`config.mk`:
```
export PLATFORM = ihp-sg13g2
export DESIGN_NAME = alu_issue_stage_flat
export DESIGN_NICKNAME = d
export VERILOG_FILES = /design/src/rtl/alu_issue_stage_pkg.sv /design/src/rtl/alu_issue_stage_if.sv /design/src/rtl/alu_issue_stage_decoder.sv /design/src/rtl/alu_issue_stage.sv /design/src/flat_wrapper.sv
export SDC_FILE = /design/constraint.sdc
export NUM_CORES = 1
export LEC_CHECK = 0
export ABC_AREA = 1
export BUFFER_PORTS_ARGS = -buffer_cell sg13g2_buf_2
export CELL_PAD_IN_SITES_DETAIL_PLACEMENT = 0
export CELL_PAD_IN_SITES_GLOBAL_PLACEMENT = 1
export CORE_ASPECT_RATIO = 1.1
export CORE_MARGIN = 20
export CORE_UTILIZATION = 37
export CTS_CLUSTER_SIZE = 4
export DETAILED_ROUTE_END_ITERATION = 10
export GPL_ROUTABILITY_DRIVEN = 0
export GPL_TIMING_DRIVEN = 0
export PLACE_DENSITY_LB_ADDON = 0.1
export SETUP_SLACK_MARGIN = 0.4
export SLEW_MARGIN = 30
export SYNTH_ARGS = -nofsm -noshare
export SYNTH_HDL_FRONTEND = slang
export SYNTH_SLANG_ARGS = --single-unit
```
`constraint.sdc`:
```
create_clock -name clk -period 1.67 [get_ports clk]
set_clock_uncertainty 0.05 [all_clocks]
set_input_delay 0.167 -clock clk [delete_from_list [all_inputs] [get_ports clk]]
set_output_delay 0.167 -clock clk [all_outputs]
set_load 0.01 [all_outputs]
```
`src/rtl/alu_issue_stage_pkg.sv`:
```
// Shared types and RV32I decode constants for the ALU issue stage.
package alu_issue_stage_pkg;

   localparam int unsigned XLEN = 32;

   typedef enum logic [3:0] {
      AluAdd  = 4'd0,
      AluSub  = 4'd1,
      AluSll  = 4'd2,
      AluSlt  = 4'd3,
      AluSltu = 4'd4,
      AluXor  = 4'd5,
      AluSrl  = 4'd6,
      AluSra  = 4'd7,
      AluOr   = 4'd8,
      AluAnd  = 4'd9,
      AluAddu = 4'd10, // reserved, never produced by RV32I decode
      AluSubu = 4'd11  // reserved, never produced by RV32I decode
   } alu_op_e;

   // RV32I major opcodes
   localparam logic [6:0] OpcOp     = 7'b0110011;
   localparam logic [6:0] OpcOpImm  = 7'b0010011;
   localparam logic [6:0] OpcLui    = 7'b0110111;
   localparam logic [6:0] OpcAuipc  = 7'b0010111;
   localparam logic [6:0] OpcJal    = 7'b1101111;
   localparam logic [6:0] OpcJalr   = 7'b1100111;
   localparam logic [6:0] OpcLoad   = 7'b0000011;
   localparam logic [6:0] OpcStore  = 7'b0100011;
   localparam logic [6:0] OpcBranch = 7'b1100011;

   localparam logic [6:0] F7Base = 7'h00;
   localparam logic [6:0] F7Alt  = 7'h20;

   typedef struct packed {
      alu_op_e           alu_op;
      logic [XLEN-1:0]   lhs;
      logic [XLEN-1:0]   rhs;
      logic [4:0]        rd;
      logic              wb_en;
      logic              illegal;
   } issue_t;

   localparam issue_t IssueRst = '{alu_op: AluAdd, lhs: '0, rhs: '0, rd: '0,
                                   wb_en: 1'b0, illegal: 1'b0};

   // Register/immediate ALU op from funct3; alt selects SUB/SRA.
   function automatic alu_op_e f3_op(input logic [2:0] f3, input logic alt);
      alu_op_e op;
      unique case (f3)
         3'd0:    op = alt ? AluSub : AluAdd;
         3'd1:    op = AluSll;
         3'd2:    op = AluSlt;
         3'd3:    op = AluSltu;
         3'd4:    op = AluXor;
         3'd5:    op = alt ? AluSra : AluSrl;
         3'd6:    op = AluOr;
         default: op = AluAnd;
      endcase
      return op;
   endfunction

endpackage

```
`src/rtl/alu_issue_stage_if.sv`:
```
// Upstream/downstream handshake bundle of the ALU issue stage.
interface alu_issue_stage_if;
   import alu_issue_stage_pkg::*;

   logic              flush;
   logic              in_valid;
   logic              in_ready;
   logic [XLEN-1:0]   instr;
   logic [XLEN-1:0]   pc;
   logic [XLEN-1:0]   rs1_data;
   logic [XLEN-1:0]   rs2_data;
   logic              wb_valid;
   logic [4:0]        wb_rd;
   logic [XLEN-1:0]   wb_data;
   logic              out_valid;
   logic              out_ready;
   alu_op_e           alu_op;
   logic [XLEN-1:0]   alu_lhs;
   logic [XLEN-1:0]   alu_rhs;
   logic [4:0]        out_rd;
   logic              out_wb_en;
   logic              out_illegal;

   // The issue stage itself
   modport slave (
      input  flush, in_valid, instr, pc, rs1_data, rs2_data,
             wb_valid, wb_rd, wb_data, out_ready,
      output in_ready, out_valid, alu_op, alu_lhs, alu_rhs, out_rd, out_wb_en, out_illegal
   );

   // Fetch/regfile side plus the consuming ALU
   modport master (
      output flush, in_valid, instr, pc, rs1_data, rs2_data,
             wb_valid, wb_rd, wb_data, out_ready,
      input  in_ready, out_valid, alu_op, alu_lhs, alu_rhs, out_rd, out_wb_en, out_illegal
   );

endinterface

```
`src/rtl/alu_issue_stage_decoder.sv`:
```
// Combinational RV32I decode: instruction and operands to ALU op/operands.
module alu_issue_stage_decoder
   import alu_issue_stage_pkg::*;
(
   input  logic [XLEN-1:0] instr,
   input  logic [XLEN-1:0] pc,
   input  logic [XLEN-1:0] rs1,
   input  logic [XLEN-1:0] rs2,
   output issue_t          dec
);

   logic [6:0]      opcode;
   logic [2:0]      f3;
   logic [6:0]      f7;
   logic [XLEN-1:0] i_imm;
   logic [XLEN-1:0] s_imm;
   logic [XLEN-1:0] u_imm;
   logic            unused_rs_idx;

   assign opcode = instr[6:0];
   assign f3     = instr[14:12];
   assign f7     = instr[31:25];
   assign i_imm  = {{20{instr[31]}}, instr[31:20]};
   assign s_imm  = {{20{instr[31]}}, instr[31:25], instr[11:7]};
   assign u_imm  = {instr[31:12], 12'b0};
   // Source indices are only needed by the bypass muxes in the parent.
   assign unused_rs_idx = ^instr[19:15];

   // Decode opcode/funct fields, then squash illegal and x0 writes.
   always_comb begin
      dec         = IssueRst;
      dec.rd      = instr[11:7];
      case (opcode)
         OpcOp: begin
            if (f7 == F7Base || (f7 == F7Alt && (f3 == 3'd0 || f3 == 3'd5))) begin
               dec.alu_op = f3_op(f3, instr[30]);
               dec.lhs    = rs1;
               dec.rhs    = rs2;
               dec.wb_en  = 1'b1;
            end else begin
               dec.illegal = 1'b1;
            end
         end
         OpcOpImm: begin
            dec.lhs   = rs1;
            dec.wb_en = 1'b1;
            if (f3 == 3'd1) begin
               dec.alu_op  = AluSll;
               dec.rhs     = {27'b0, instr[24:20]};
               dec.illegal = (f7 != F7Base);
            end else if (f3 == 3'd5) begin
               dec.alu_op  = instr[30] ? AluSra : AluSrl;
               dec.rhs     = {27'b0, instr[24:20]};
               dec.illegal = (f7 != F7Base) && (f7 != F7Alt);
            end else begin
               dec.alu_op = f3_op(f3, 1'b0);
               dec.rhs    = i_imm;
            end
         end
         OpcLui: begin
            dec.rhs   = u_imm;
            dec.wb_en = 1'b1;
         end
         OpcAuipc: begin
            dec.lhs   = pc;
            dec.rhs   = u_imm;
            dec.wb_en = 1'b1;
         end
         OpcJal, OpcJalr: begin
            // Link value pc+4
            dec.lhs     = pc;
            dec.rhs     = 32'd4;
            dec.wb_en   = 1'b1;
            dec.illegal = (opcode == OpcJalr) && (f3 != 3'd0);
         end
         OpcLoad: begin
            dec.lhs     = rs1;
            dec.rhs     = i_imm;
            dec.illegal = (f3 == 3'd3) || (f3 == 3'd6) || (f3 == 3'd7);
         end
         OpcStore: begin
            dec.lhs     = rs1;
            dec.rhs     = s_imm;
            dec.illegal = (f3 > 3'd2);
         end
         OpcBranch: begin
            dec.lhs = rs1;
            dec.rhs = rs2;
            unique case (f3[2:1])
               2'b00:   dec.alu_op = AluSub;
               2'b10:   dec.alu_op = AluSlt;
               2'b11:   dec.alu_op = AluSltu;
               default: dec.illegal = 1'b1;
            endcase
         end
         default: dec.illegal = 1'b1;
      endcase
      if (dec.illegal) begin
         dec.alu_op = AluAdd;
         dec.lhs    = '0;
         dec.rhs    = '0;
         dec.wb_en  = 1'b0;
      end
      if (dec.rd == 5'd0) begin
         dec.wb_en = 1'b0;
      end
   end

endmodule

```
`src/rtl/alu_issue_stage.sv`:
```
// Decode/issue stage feeding the ALU through a single-entry valid/ready register.
module alu_issue_stage
   import alu_issue_stage_pkg::*;
#(
   parameter int unsigned XLEN      = 32,
   parameter bit          BYPASS_EN = 1'b1
) (
   input  logic                  clk,
   input  logic                  rst_n,
   alu_issue_stage_if.slave      bus
);

   logic [XLEN-1:0] rs1_fwd;
   logic [XLEN-1:0] rs2_fwd;
   logic            accept;
   logic            valid_q;
   issue_t          issue_q;
   issue_t          dec;

   assign bus.in_ready = !valid_q || bus.out_ready;
   assign accept       = bus.in_valid && bus.in_ready;

   // Forward the in-flight writeback onto matching sources; x0 is never forwarded.
   always_comb begin
      rs1_fwd = bus.rs1_data;
      rs2_fwd = bus.rs2_data;
      if (BYPASS_EN && bus.wb_valid && bus.wb_rd != 5'd0) begin
         if (bus.wb_rd == bus.instr[19:15]) rs1_fwd = bus.wb_data;
         if (bus.wb_rd == bus.instr[24:20]) rs2_fwd = bus.wb_data;
      end
   end

   alu_issue_stage_decoder u_decoder (
      .instr (bus.instr),
      .pc    (bus.pc),
      .rs1   (rs1_fwd),
      .rs2   (rs2_fwd),
      .dec   (dec)
   );

   // Issue register: flush beats accept beats drain; otherwise hold.
   always_ff @(posedge clk or negedge rst_n) begin
      if (!rst_n) begin
         valid_q <= 1'b0;
         issue_q <= IssueRst;
      end else if (bus.flush) begin
         valid_q <= 1'b0;
      end else if (accept) begin
         valid_q <= 1'b1;
         issue_q <= dec;
      end else if (bus.out_ready) begin
         valid_q <= 1'b0;
      end
   end

   assign bus.out_valid   = valid_q;
   assign bus.alu_op      = issue_q.alu_op;
   assign bus.alu_lhs     = issue_q.lhs;
   assign bus.alu_rhs     = issue_q.rhs;
   assign bus.out_rd      = issue_q.rd;
   assign bus.out_wb_en   = issue_q.wb_en;
   assign bus.out_illegal = issue_q.illegal;

endmodule
```
`src/flat_wrapper.sv`:
```
// flat-port wrapper written by rule: the top's interface ports become plain ports
module alu_issue_stage_flat import alu_issue_stage_pkg::*;
#(
   parameter int unsigned XLEN      = 32,
   parameter bit          BYPASS_EN = 1'b1
)
  (clk, rst_n, bus_flush, bus_in_valid, bus_instr, bus_pc, bus_rs1_data, bus_rs2_data, bus_wb_valid, bus_wb_rd, bus_wb_data, bus_out_ready, bus_in_ready, bus_out_valid, bus_alu_op, bus_alu_lhs, bus_alu_rhs, bus_out_rd, bus_out_wb_en, bus_out_illegal);
  alu_issue_stage_if bus_i ();
  input  logic clk;
  input  logic rst_n;
  input wire logic [$bits(bus_i.flush)-1:0] bus_flush;
  input wire logic [$bits(bus_i.in_valid)-1:0] bus_in_valid;
  input wire logic [$bits(bus_i.instr)-1:0] bus_instr;
  input wire logic [$bits(bus_i.pc)-1:0] bus_pc;
  input wire logic [$bits(bus_i.rs1_data)-1:0] bus_rs1_data;
  input wire logic [$bits(bus_i.rs2_data)-1:0] bus_rs2_data;
  input wire logic [$bits(bus_i.wb_valid)-1:0] bus_wb_valid;
  input wire logic [$bits(bus_i.wb_rd)-1:0] bus_wb_rd;
  input wire logic [$bits(bus_i.wb_data)-1:0] bus_wb_data;
  input wire logic [$bits(bus_i.out_ready)-1:0] bus_out_ready;
  output wire logic [$bits(bus_i.in_ready)-1:0] bus_in_ready;
  output wire logic [$bits(bus_i.out_valid)-1:0] bus_out_valid;
  output wire logic [$bits(bus_i.alu_op)-1:0] bus_alu_op;
  output wire logic [$bits(bus_i.alu_lhs)-1:0] bus_alu_lhs;
  output wire logic [$bits(bus_i.alu_rhs)-1:0] bus_alu_rhs;
  output wire logic [$bits(bus_i.out_rd)-1:0] bus_out_rd;
  output wire logic [$bits(bus_i.out_wb_en)-1:0] bus_out_wb_en;
  output wire logic [$bits(bus_i.out_illegal)-1:0] bus_out_illegal;
  assign bus_i.flush = bus_flush;
  assign bus_i.in_valid = bus_in_valid;
  assign bus_i.instr = bus_instr;
  assign bus_i.pc = bus_pc;
  assign bus_i.rs1_data = bus_rs1_data;
  assign bus_i.rs2_data = bus_rs2_data;
  assign bus_i.wb_valid = bus_wb_valid;
  assign bus_i.wb_rd = bus_wb_rd;
  assign bus_i.wb_data = bus_wb_data;
  assign bus_i.out_ready = bus_out_ready;
  assign bus_in_ready = bus_i.in_ready;
  assign bus_out_valid = bus_i.out_valid;
  assign bus_alu_op = bus_i.alu_op;
  assign bus_alu_lhs = bus_i.alu_lhs;
  assign bus_alu_rhs = bus_i.alu_rhs;
  assign bus_out_rd = bus_i.out_rd;
  assign bus_out_wb_en = bus_i.out_wb_en;
  assign bus_out_illegal = bus_i.out_illegal;
  alu_issue_stage #(.XLEN(XLEN), .BYPASS_EN(BYPASS_EN)) u_core (.clk(clk), .rst_n(rst_n), .bus(bus_i));
endmodule
```
# Word level (Yosys, flattened, before mapping)
# Index checks and enable logic that the tools add are counted.
# totals
word_cells,87
register_bits,76
# op_classes
reduce_logical,26
mux,30
n_bitwise,1
n_eq_ne,22
order_cmp,1
# ops
cell,count
one-hot mux 32 bit (7 select lines),1
2-to-1 mux 32 bit,6
2-to-1 mux 68 bit,2
one-hot mux 32 bit (3 select lines),1
== test 7 x 6 -> 1 bit (second input constant),4
one-hot mux 4 bit (7 select lines),1
== test 7 bit (second input constant),3
one-hot mux 4 bit (5 select lines),1
== test 7 x 5 -> 1 bit (second input constant),2
== test 3 bit (second input constant),4
2-to-1 mux 1 bit,12
one-hot mux 4 bit (3 select lines),1
== test 5 bit,2
one-hot mux 3 bit (3 select lines),1
2-to-1 mux 4 bit,2
== test 7 x 2 -> 1 bit (second input constant),1
logical NOT 7 bit,1
inequality test 7 x 6 -> 1 bit (second input constant),1
one-hot mux 1 bit (7 select lines),1
nonzero test 7 bit,1
== test 3 x 2 -> 1 bit (second input constant),2
nonzero test 3 bit,2
OR reduction 3 bit,2
logical AND 1 bit,5
15 further kinds,21

# Depth between registers and ports, before layout
# Gate-level depths: netlist of the first run.
# depth
depth_word,8
mapped_depth,14

# Modules after synthesis
# A second synthesis of the first run with hierarchy kept.
# unflattened
hier_cells,740
hier_area_um2,11167.2
# by_module_without_submodules
module,area_per_inst_um2,seq_area_each_um2,n_inst,cells_per_inst
alu_issue_stage,8270.0,3723.1,1,404
alu_issue_stage_decoder,2897.2,0.0,1,336

# Least setup slack after synthesis of the first run
# Ideal clock, no wire load.
# synth_path
path_kind,input port to flip-flop
start,input bus_instr[3]
end,"register u_core.issue_q, in the netlist u_core.bus.alu_rhs[18]"
slack_ns,0.374
path_stages,14
setup_time_ns,0.118
arrival_ns,1.128
path_cell_list,inv_1 -> nor2b_2 -> nand3_1 -> nor2_2 -> inv_4 -> nor2_2 -> nand2b_2 -> nand3_1 -> nor2_2 -> buf_8 -> buf_16 -> buf_16 -> nand2_2 -> nand2_2
# synth_via
elab_chain_cells,4
# synth_lines
item,line_no,source
from (decl),flat_wrapper.sv:13,input wire logic [$bits(bus_i.instr)-1:0] bus_instr;
== test 7 x 5 -> 1 bit (tied with other cells),alu_issue_stage_decoder.sv:33,case (opcode)
OR reduction 2 bit (no source line) (tied with other cells),-,
one-hot mux 32 bit (7 select lines) / one-hot mux 1 bit (7 select lines) (equally long branches),alu_issue_stage_decoder.sv:33,
2-to-1 mux 68 bit (*),alu_issue_stage_decoder.sv:98,if (dec.illegal) begin
to (signal assigned),alu_issue_stage.sv:45,issue_q <= IssueRst;
to (decl),alu_issue_stage.sv:17,issue_t issue_q;
# Every way passes the cells marked *; elsewhere a longest branch is shown, timed or not.
# A chain may end at the register's enable or synchronous reset.

# Worst setup path in the final report of the first run
# layout_path
start,"register u_core.valid_q, in the netlist u_core.bus.out_valid"
end,"register u_core.issue_q, in the netlist u_core.bus.alu_rhs[22]"
# layout_via
elab_chain_cells,4
# layout_lines
item,line_no,source
from (decl),alu_issue_stage.sv:16,logic valid_q;
from (signal assigned),alu_issue_stage.sv:44,valid_q <= 1'b0;
from (signal assigned),alu_issue_stage.sv:47,valid_q <= 1'b0;
from (signal assigned),alu_issue_stage.sv:49,valid_q <= 1'b1;
logical NOT 1 bit,alu_issue_stage.sv:20,assign bus.in_ready = !valid_q || bus.out_ready;
logical OR 1 bit,alu_issue_stage.sv:20,
logical AND 1 bit,alu_issue_stage.sv:21,assign accept = bus.in_valid && bus.in_ready;
AND reduction 2 bit (no source line),-,
# No other way between the ends.

==> impl_metrics.py, run 1 <==
metrics = {
    "run_status": {
        "run_status": "finished with violations",
        "violations": "fanout limit",
    },
    "timing": {
        "period_needed_ns": 1.45,
        "worstMarginPinSlew_ns": 0.304,
        "drv_fanout": 1,
        "fin_crit_sh_pct": 86.9,
        "slew_viol_final": 0,
        "fin_setup_tns_ns": 0,
        "rsz0062_at_grt": "yes",
        "max_freq_ghz": 0.689,
        "hold_violations": 0,
        "maxSlewHeadroom_pct": 87.9,
        "fin_hold_ws_ns": 0.0168,
        "setup_viol": 0,
    },
    "power": {
        "ir_drop_v": 0.0152,
        "powerDensity_mw_per_mm2": 368,
        "power_leakage_uw": 0.828,
    },
    "synth": {
        "yosysUniqueCellTypes": 32,
        "yosys_warnings": 1,
        "synth_cells": 807,
        "ys_ff_latch": 76,
        "synth_nets": 978,
        "syn-cell-area_mm2": 0.00979,
        "seq_area_frac_synth_pct": 38.0,
        "synth.avg_cell_area_um2": 12.1,
    },
    "drt": {
        "wl_metal3_mm": 15.6,
        "wl_metal4_um": 491,
        "routedLengthmetal2_mm": 17.3,
        "antenna_left": 0,
        "firstDrtPassIters": 4,
        "drt-total-wl_mm": 33.4,
        "drcViolationCount": 0,
        "drt_iter0_drc": 275,
        "vias": 6032,
        "wire_per_inst_um": 29.1,
        "via_per_inst": 5.25,
    },
    "finish": {
        "layout.cells.non_filler": 1148,
        "layout.area.seq_mm2": 0.00372,
        "finish.instance_area_mm2": 0.0138,
        "diodes": 0,
        "area_growth_syn_to_layout_pct": 40.6,
        "multi_input_area_mm2": 0.00522,
        "fin_util_pct": 53.5,
        "fill_cells": 1610,
        "nNetsFinal": 1317,
        "drive_above_1_share_pct": 32.1,
    },
    "floorplan": {
        "dieArea_mm2": 0.0411,
        "ios": 248,
        "die_w_um": 195,
        "coreArea_mm2": 0.0257,
        "initial_core_util_pct": 38.1,
        "nWellTaps": 0,
        "num_rows": 44,
        "die_h_um": 211,
    },
    "placement": {
        "placed_cells": 1109,
        "io_buffers": 244,
        "hpwl_mm": 28.2,
        "dpl-instance-area_mm2": 0.0124,
    },
    "critical_path": {
        "required_ns": 1.80,
        "cp_max_fo": 8,
        "startpoint_type": "flip-flop",
        "path_class": "reg2reg",
        "worstPathArrival_ns": 1.58,
        "end_kind": "flip-flop",
    },
    "clock_network": {
        "cts_root_buf": "buf_8",
        "cts_tree": "done",
        "cts_sinks": 76,
        "path_clk_slew_ns": 0.03,
        "cts_made_buffers": 17,
        "clock_latency_ns": 0.30,
        "htree_levels": 4,
        "cts.path.max_buffers": 2,
    },
    "grt": {
        "grt_overflow_total": 0,
        "grt_first_pass_wirelength_mm": 48.3,
        "grt_max_degree": 17,
        "grt_antenna_before_repair": 0,
        "track_usage_pct": 10.8,
        "grt_pass1_vias": 6477,
    },
    "job": {
        "drv_cap": 0,
    },
    "hold_path": {
        "min_path_type": "in2reg",
    },
}
[cell families after synthesis]
logic type,synth area share (%)
AND/OR/NAND/NOR,42.0
buffers and inverters,9.47
flip-flops,38.0
XOR/XNOR,1.63
multiplexers,0.556
AO/OA/AOI/OAI,8.34
[per-layer routing]
metal,part of all wire (%),global-route usage (%)
Metal5,0.0060,0
Metal3,47,17.9
Metal4,1.5,0
Metal2,52,26.1
[where the power goes]
group / switching, uW / internal [uW] / total [uW]
logic: 246 / 230 / 477
clock network: 650 / 1440 / 2090
registers: 8.13 / 2490 / 2500
[placed cells by master, fill, tap and decap left out, drive strengths merged, types with 10 or more instances in the layout]
cell type,Yosys,layout
nand2,396,396
buf,50,385
dfrbpq,76,76
inv,56,60
o21ai,52,52
nand3,45,45
nand2b,34,34
a21oi,28,28
nor2,26,26
nor3,10,10
[state kept, by name, indices dropped and copies added, names as in the netlist]
register	flops
u_core.bus.alu_lhs	32
u_core.bus.alu_rhs	32
u_core.bus.out_valid	1
u_core.bus.out_wb_en	1
u_core.bus.out_rd	5
u_core.bus.out_illegal	1
u_core.bus.alu_op	4
[through the flow]
| step | setup slack (ns) | total power, uW |
|---|---|---|
| 6_report | 0.219 | 5070 |
| 5_1_grt | 0.134 | 5220 |
| 4_1_cts | 0.183 | 5090 |
| 3_5_place_dp | -0.405 | 2970 |
| 3_3_place_gp | 0.0900 | 2950 |
| 2_1_floorplan | 0.376 | 2700 |
[layout make-up]
type / instances / area share, %
repair buffers: 320 / 22.5
clock inverters: 4 / 0.158
clock buffers: 17 / 5.45
flip-flops and latches: 76 / 27.1
inverters: 56 / 2.29
plain buffers: 50 / 4.55
multi-input cells: 625 / 38.0
[cell usage after synthesis]
| cell type | n | area, um^2 |
|---|---|---|
| nor2_2 | 4 | 43.5 |
| inv_4 | 1 | 10.9 |
| buf_8 | 8 | 189 |
| buf_1 | 30 | 218 |
| nor2b_2 | 1 | 12.7 |
| nand2b_2 | 1 | 14.5 |
| nand3b_1 | 1 | 12.7 |
| mux2_1 | 3 | 54.4 |
| nor4_1 | 1 | 10.9 |
| a21oi_1 | 26 | 236 |
| nand2_2 | 20 | 218 |
| o21ai_1 | 52 | 472 |
| xnor2_1 | 7 | 102 |
| a21oi_2 | 2 | 29.0 |
| nor3_1 | 10 | 90.7 |
| nand3_1 | 45 | 408 |
| nand4_1 | 2 | 21.8 |
| nand2_1 | 376 | 2730 |
| nor2_1 | 22 | 160 |
| nor4_2 | 1 | 21.8 |
| nand2b_1 | 33 | 299 |
| a21o_1 | 2 | 25.4 |
| a22oi_1 | 5 | 54.2 |
| or2_1 | 1 | 9.07 |
| buf_16 | 2 | 90.7 |
| inv_2 | 1 | 7.26 |
| xor2_1 | 4 | 58.1 |
| buf_4 | 5 | 72.6 |
| buf_2 | 5 | 45.4 |
| inv_1 | 54 | 294 |
| dfrbpq_1 | 76 | 3720 |
| nor2b_1 | 6 | 54.4 |
[worst paths after layout]
check                                                     end  slack (ns)                                from  depth (start not counted)
setup reg to reg           u_core.bus.alu_rhs[22]$_DFFE_PN0P_        0.22    u_core.bus.out_valid$_DFFE_PN0P_                         15
hold / removal               u_core.bus.out_rd[1]$_DFFE_PN0P_        0.02                        bus_instr[8]                          3
setup / recovery           u_core.bus.alu_rhs[22]$_DFFE_PN0P_        0.22    u_core.bus.out_valid$_DFFE_PN0P_                         15
hold reg to reg            u_core.bus.alu_lhs[23]$_DFFE_PN0P_        0.24  u_core.bus.alu_lhs[23]$_DFFE_PN0P_                          2
max in group asynchronous  u_core.bus.alu_rhs[26]$_DFFE_PN0P_        0.57                               rst_n                          5
min in group asynchronous    u_core.bus.out_wb_en$_DFFE_PN0P_        0.26                               rst_n                          2
[what timing repair did]
action / in CTS / in global routing
endpoints found under the setup margin: 69 / 70
setup buffers: 13 / 3
endpoints found under the hold margin: 1 / 0
gates resized for setup: 44 / 31
hold buffers: 2 / 0
pin swaps: 4 / 4
[worst max-delay path, cell delays in order (launching register included)]
cell and delay [ns]:
dfrbpq_1 0.17, nor2b_2 0.09, nor3_2 0.07, buf_2 0.10, buf_8 0.07, o21ai_1 0.05
nor3_1 0.13, nand2_1 0.08, nor2_2 0.07, buf_8 0.10, buf_16 0.07, buf_16 0.06
buf_16 0.06, buf_16 0.07, nand2_2 0.05, nand2_2 0.03
Power figures use the tool's default switching activity.
==> run 2: changes to the inputs <==
- ABC_AREA: 1 -> not set
==> run 2 against run 1 <==
Compared with the run above: design area decreased by 2.8%; non-clock buffer count increased by 11; the run still ends with fanout limit unresolved; core utilization increased by 6.0 points; critical path type is now in2reg.
==> impl_metrics.py, run 2 <==
metrics = {
    "power": {
        "power_leakage_uw": 0.686,
        "finalPower_uw": 5110,
        "ir_drop_v": 0.00817,
        "powerDensity_mw_per_mm2": 382,
    },
    "drt": {
        "firstDrtPassIters": 5,
        "vias": 5378,
        "drcViolationCount": 0,
        "wire_per_inst_um": 37.1,
        "drt_iter0_drc": 361,
        "drt-total-wl_mm": 31.9,
        "via_per_inst": 6.25,
        "antenna_left": 0,
    },
    "finish": {
        "final_cell_mix": "253 x buf_2, 77 x o21ai_1, 77 x nand2_1",
        "area_growth_syn_to_layout_pct": 55.6,
        "layout.cells.non_filler": 861,
        "nNetsFinal": 1030,
        "diodes": 0,
        "layout_commonest_cell": "buf_2",
        "drive_above_1_share_pct": 41.2,
    },
    "critical_path": {
        "critPathMaxStageDelay_ns": 0.20,
        "startpoint_type": "primary input",
        "cp_max_fo": 8,
        "worstPathArrival_ns": 1.49,
        "path_class": "in2reg",
        "required_ns": 1.78,
        "crit_chain": "buf_2 -> nor4_2 -> and2_2 -> a21oi_1 -> o21ai_1 -> nand4_1 -> buf_4 -> buf_8 -> buf_16 -> buf_16 -> buf_16 -> o21ai_1",
        "r2r-start": "u_core.bus.out_valid$_DFFE_PN0P_",
        "r2r_slack_ns": 0.29,
        "end_kind": "flip-flop",
        "critical_path.slowest_cell": "nor4_2",
        "startpoint": "bus_instr[31]",
        "crit_top_cell": "buf_16",
    },
    "clock_network": {
        "cts_tree": "done",
        "cts_sinks": 76,
        "cts_made_buffers": 17,
        "cts_root_buf": "buf_8",
        "clock_latency_ns": 0.29,
        "cts.path.max_buffers": 2,
        "htree_levels": 4,
        "path_clk_slew_ns": 0.03,
    },
    "synth": {
        "ys_top_cells_by_area": "dfrbpq_1 43%, mux2_1 15%, o21ai_1 8.1%, nand2_1 6.5%, a22oi_1 5.8%",
        "ys_ff_latch": 76,
        "synth_nets": 679,
        "synth_top_flop_cell": "dfrbpq_1",
        "yosysUniqueCellTypes": 34,
        "seq_area_frac_synth_pct": 43.3,
        "syn-cell-area_mm2": 0.00860,
        "synth_top_cell_by_area": "dfrbpq_1",
        "synth_cells": 508,
        "synth_top_cell_area_share_pct": 43.3,
        "yosys_warnings": 1,
        "synthTopCellsByCount": "77 x nand2_1, 77 x o21ai_1, 76 x dfrbpq_1",
        "synth.avg_cell_area_um2": 16.9,
    },
    "timing": {
        "period_needed_ns": 1.39,
        "hold_violations": 0,
        "layout_setup_ws_ns": 0.284,
        "fin_crit_sh_pct": 83.0,
        "maxSlewHeadroom_pct": 78.0,
        "max_freq_ghz": 0.722,
        "setup_viol": 0,
        "rsz0062_at_grt": "yes",
        "slew_viol_final": 0,
        "drv_fanout": 1,
        "worstMarginPinSlew_ns": 0.552,
    },
    "grt": {
        "grt_antenna_before_repair": 0,
        "grt_overflow_total": 0,
        "grt_pass1_vias": 5676,
        "grt_max_degree": 17,
        "track_usage_pct": 11.2,
        "grt_first_pass_wirelength_mm": 44.7,
    },
    "placement": {
        "io_buffers": 240,
        "place_ws_ns": -0.460,
        "hpwl_mm": 26.0,
        "placed_cells": 800,
    },
    "run_status": {
        "run_status": "finished with violations",
        "violations": "fanout limit",
    },
    "job": {
        "drv_cap": 0,
    },
    "floorplan": {
        "initial_core_util_pct": 38.3,
        "coreArea_mm2": 0.0225,
        "die_h_um": 200,
        "dieArea_mm2": 0.0370,
        "ios": 248,
        "num_rows": 41,
        "die_w_um": 185,
        "nWellTaps": 0,
    },
    "hold_path": {
        "hp-start": "bus_instr[9]",
        "min_path_type": "in2reg",
    },
}
run 2: area by class of cell:
cell class / count / area [um^2]
flip-flops and latches: 76 / 3720
multi-input cells: 371 / 4260
clock inverters: 4 / 21.8
repair buffers: 332 / 3660
fillers: 1210 / 9090
inverters: 12 / 68.9
clock buffers: 17 / 749
plain buffers: 49 / 893
run 2: through the flow:
stage	hold slack, ns	util [%]	TNS (ns)	instance area (um^2)
after floorplan	0.170	-	0	8650
after global placement	0.222	48.2	0	10800
after detailed placement	0.226	49.9	-13.72	11200
after CTS	0.0223	58.2	0	13100
after global routing	0.0328	59.5	0	13400
final	0.0396	59.5	0	13400
run 2: worst max-delay path, delay by kind of cell:
family	cells	cell delay, ns
buffers and inverters	6	0.51
AND/OR/NAND/NOR	3	0.53
AO/OA/AOI/OAI	3	0.27
run 2: repair_timing:
item | in CTS | in global routing
resized for setup | 122 | 26
hold endpoints to repair | 1 | 0
setup buffers | 27 | 11
hold buffers | 2 | 0
endpoints found under the setup margin | 74 | 73
pin swaps | 38 | 44
run 2: routing by layer:
metal / GRT usage [%] / wire length [um] / up-vias
Metal1: - / - / 2637
Metal2: 28.2 / 16800 / 2591
Metal3: 17.6 / 14100 / 146
Metal4: 0.452 / 1010 / 4
Metal5: 0 / 33 / -
run 2: kinds of logic (layout without fill, tap and decap cells):
family / count (synthesis) / after routing / share of synthesized area, %
compound gates: 162 / 162 / 19.9
xor+xnor: 11 / 11 / 1.86
buf+inv: 61 / 414 / 7.51
flops: 76 / 76 / 43.3
mux: 69 / 69 / 14.6
simple gates: 129 / 129 / 12.9
run 2: final timing paths:
path / endpoint / cells past startpoint
worst max-delay path: u_core.bus.alu_rhs[17]$_DFFE_PN0P_ / 12
worst min-delay path: u_core.bus.out_rd[2]$_DFFE_PN0P_ / 2
worst max register to register: u_core.bus.alu_rhs[17]$_DFFE_PN0P_ / 11
worst min register to register: u_core.bus.alu_lhs[14]$_DFFE_PN0P_ / 2
max in group asynchronous: u_core.bus.alu_lhs[21]$_DFFE_PN0P_ / 4
min in group asynchronous: u_core.bus.alu_lhs[29]$_DFFE_PN0P_ / 2
run 2: where the power goes:
group,switching (uW),total (uW),internal (uW)
logic,244,537,293
registers,9.12,2500,2490
clock network,631,2070,1440
total,884,5110,4220
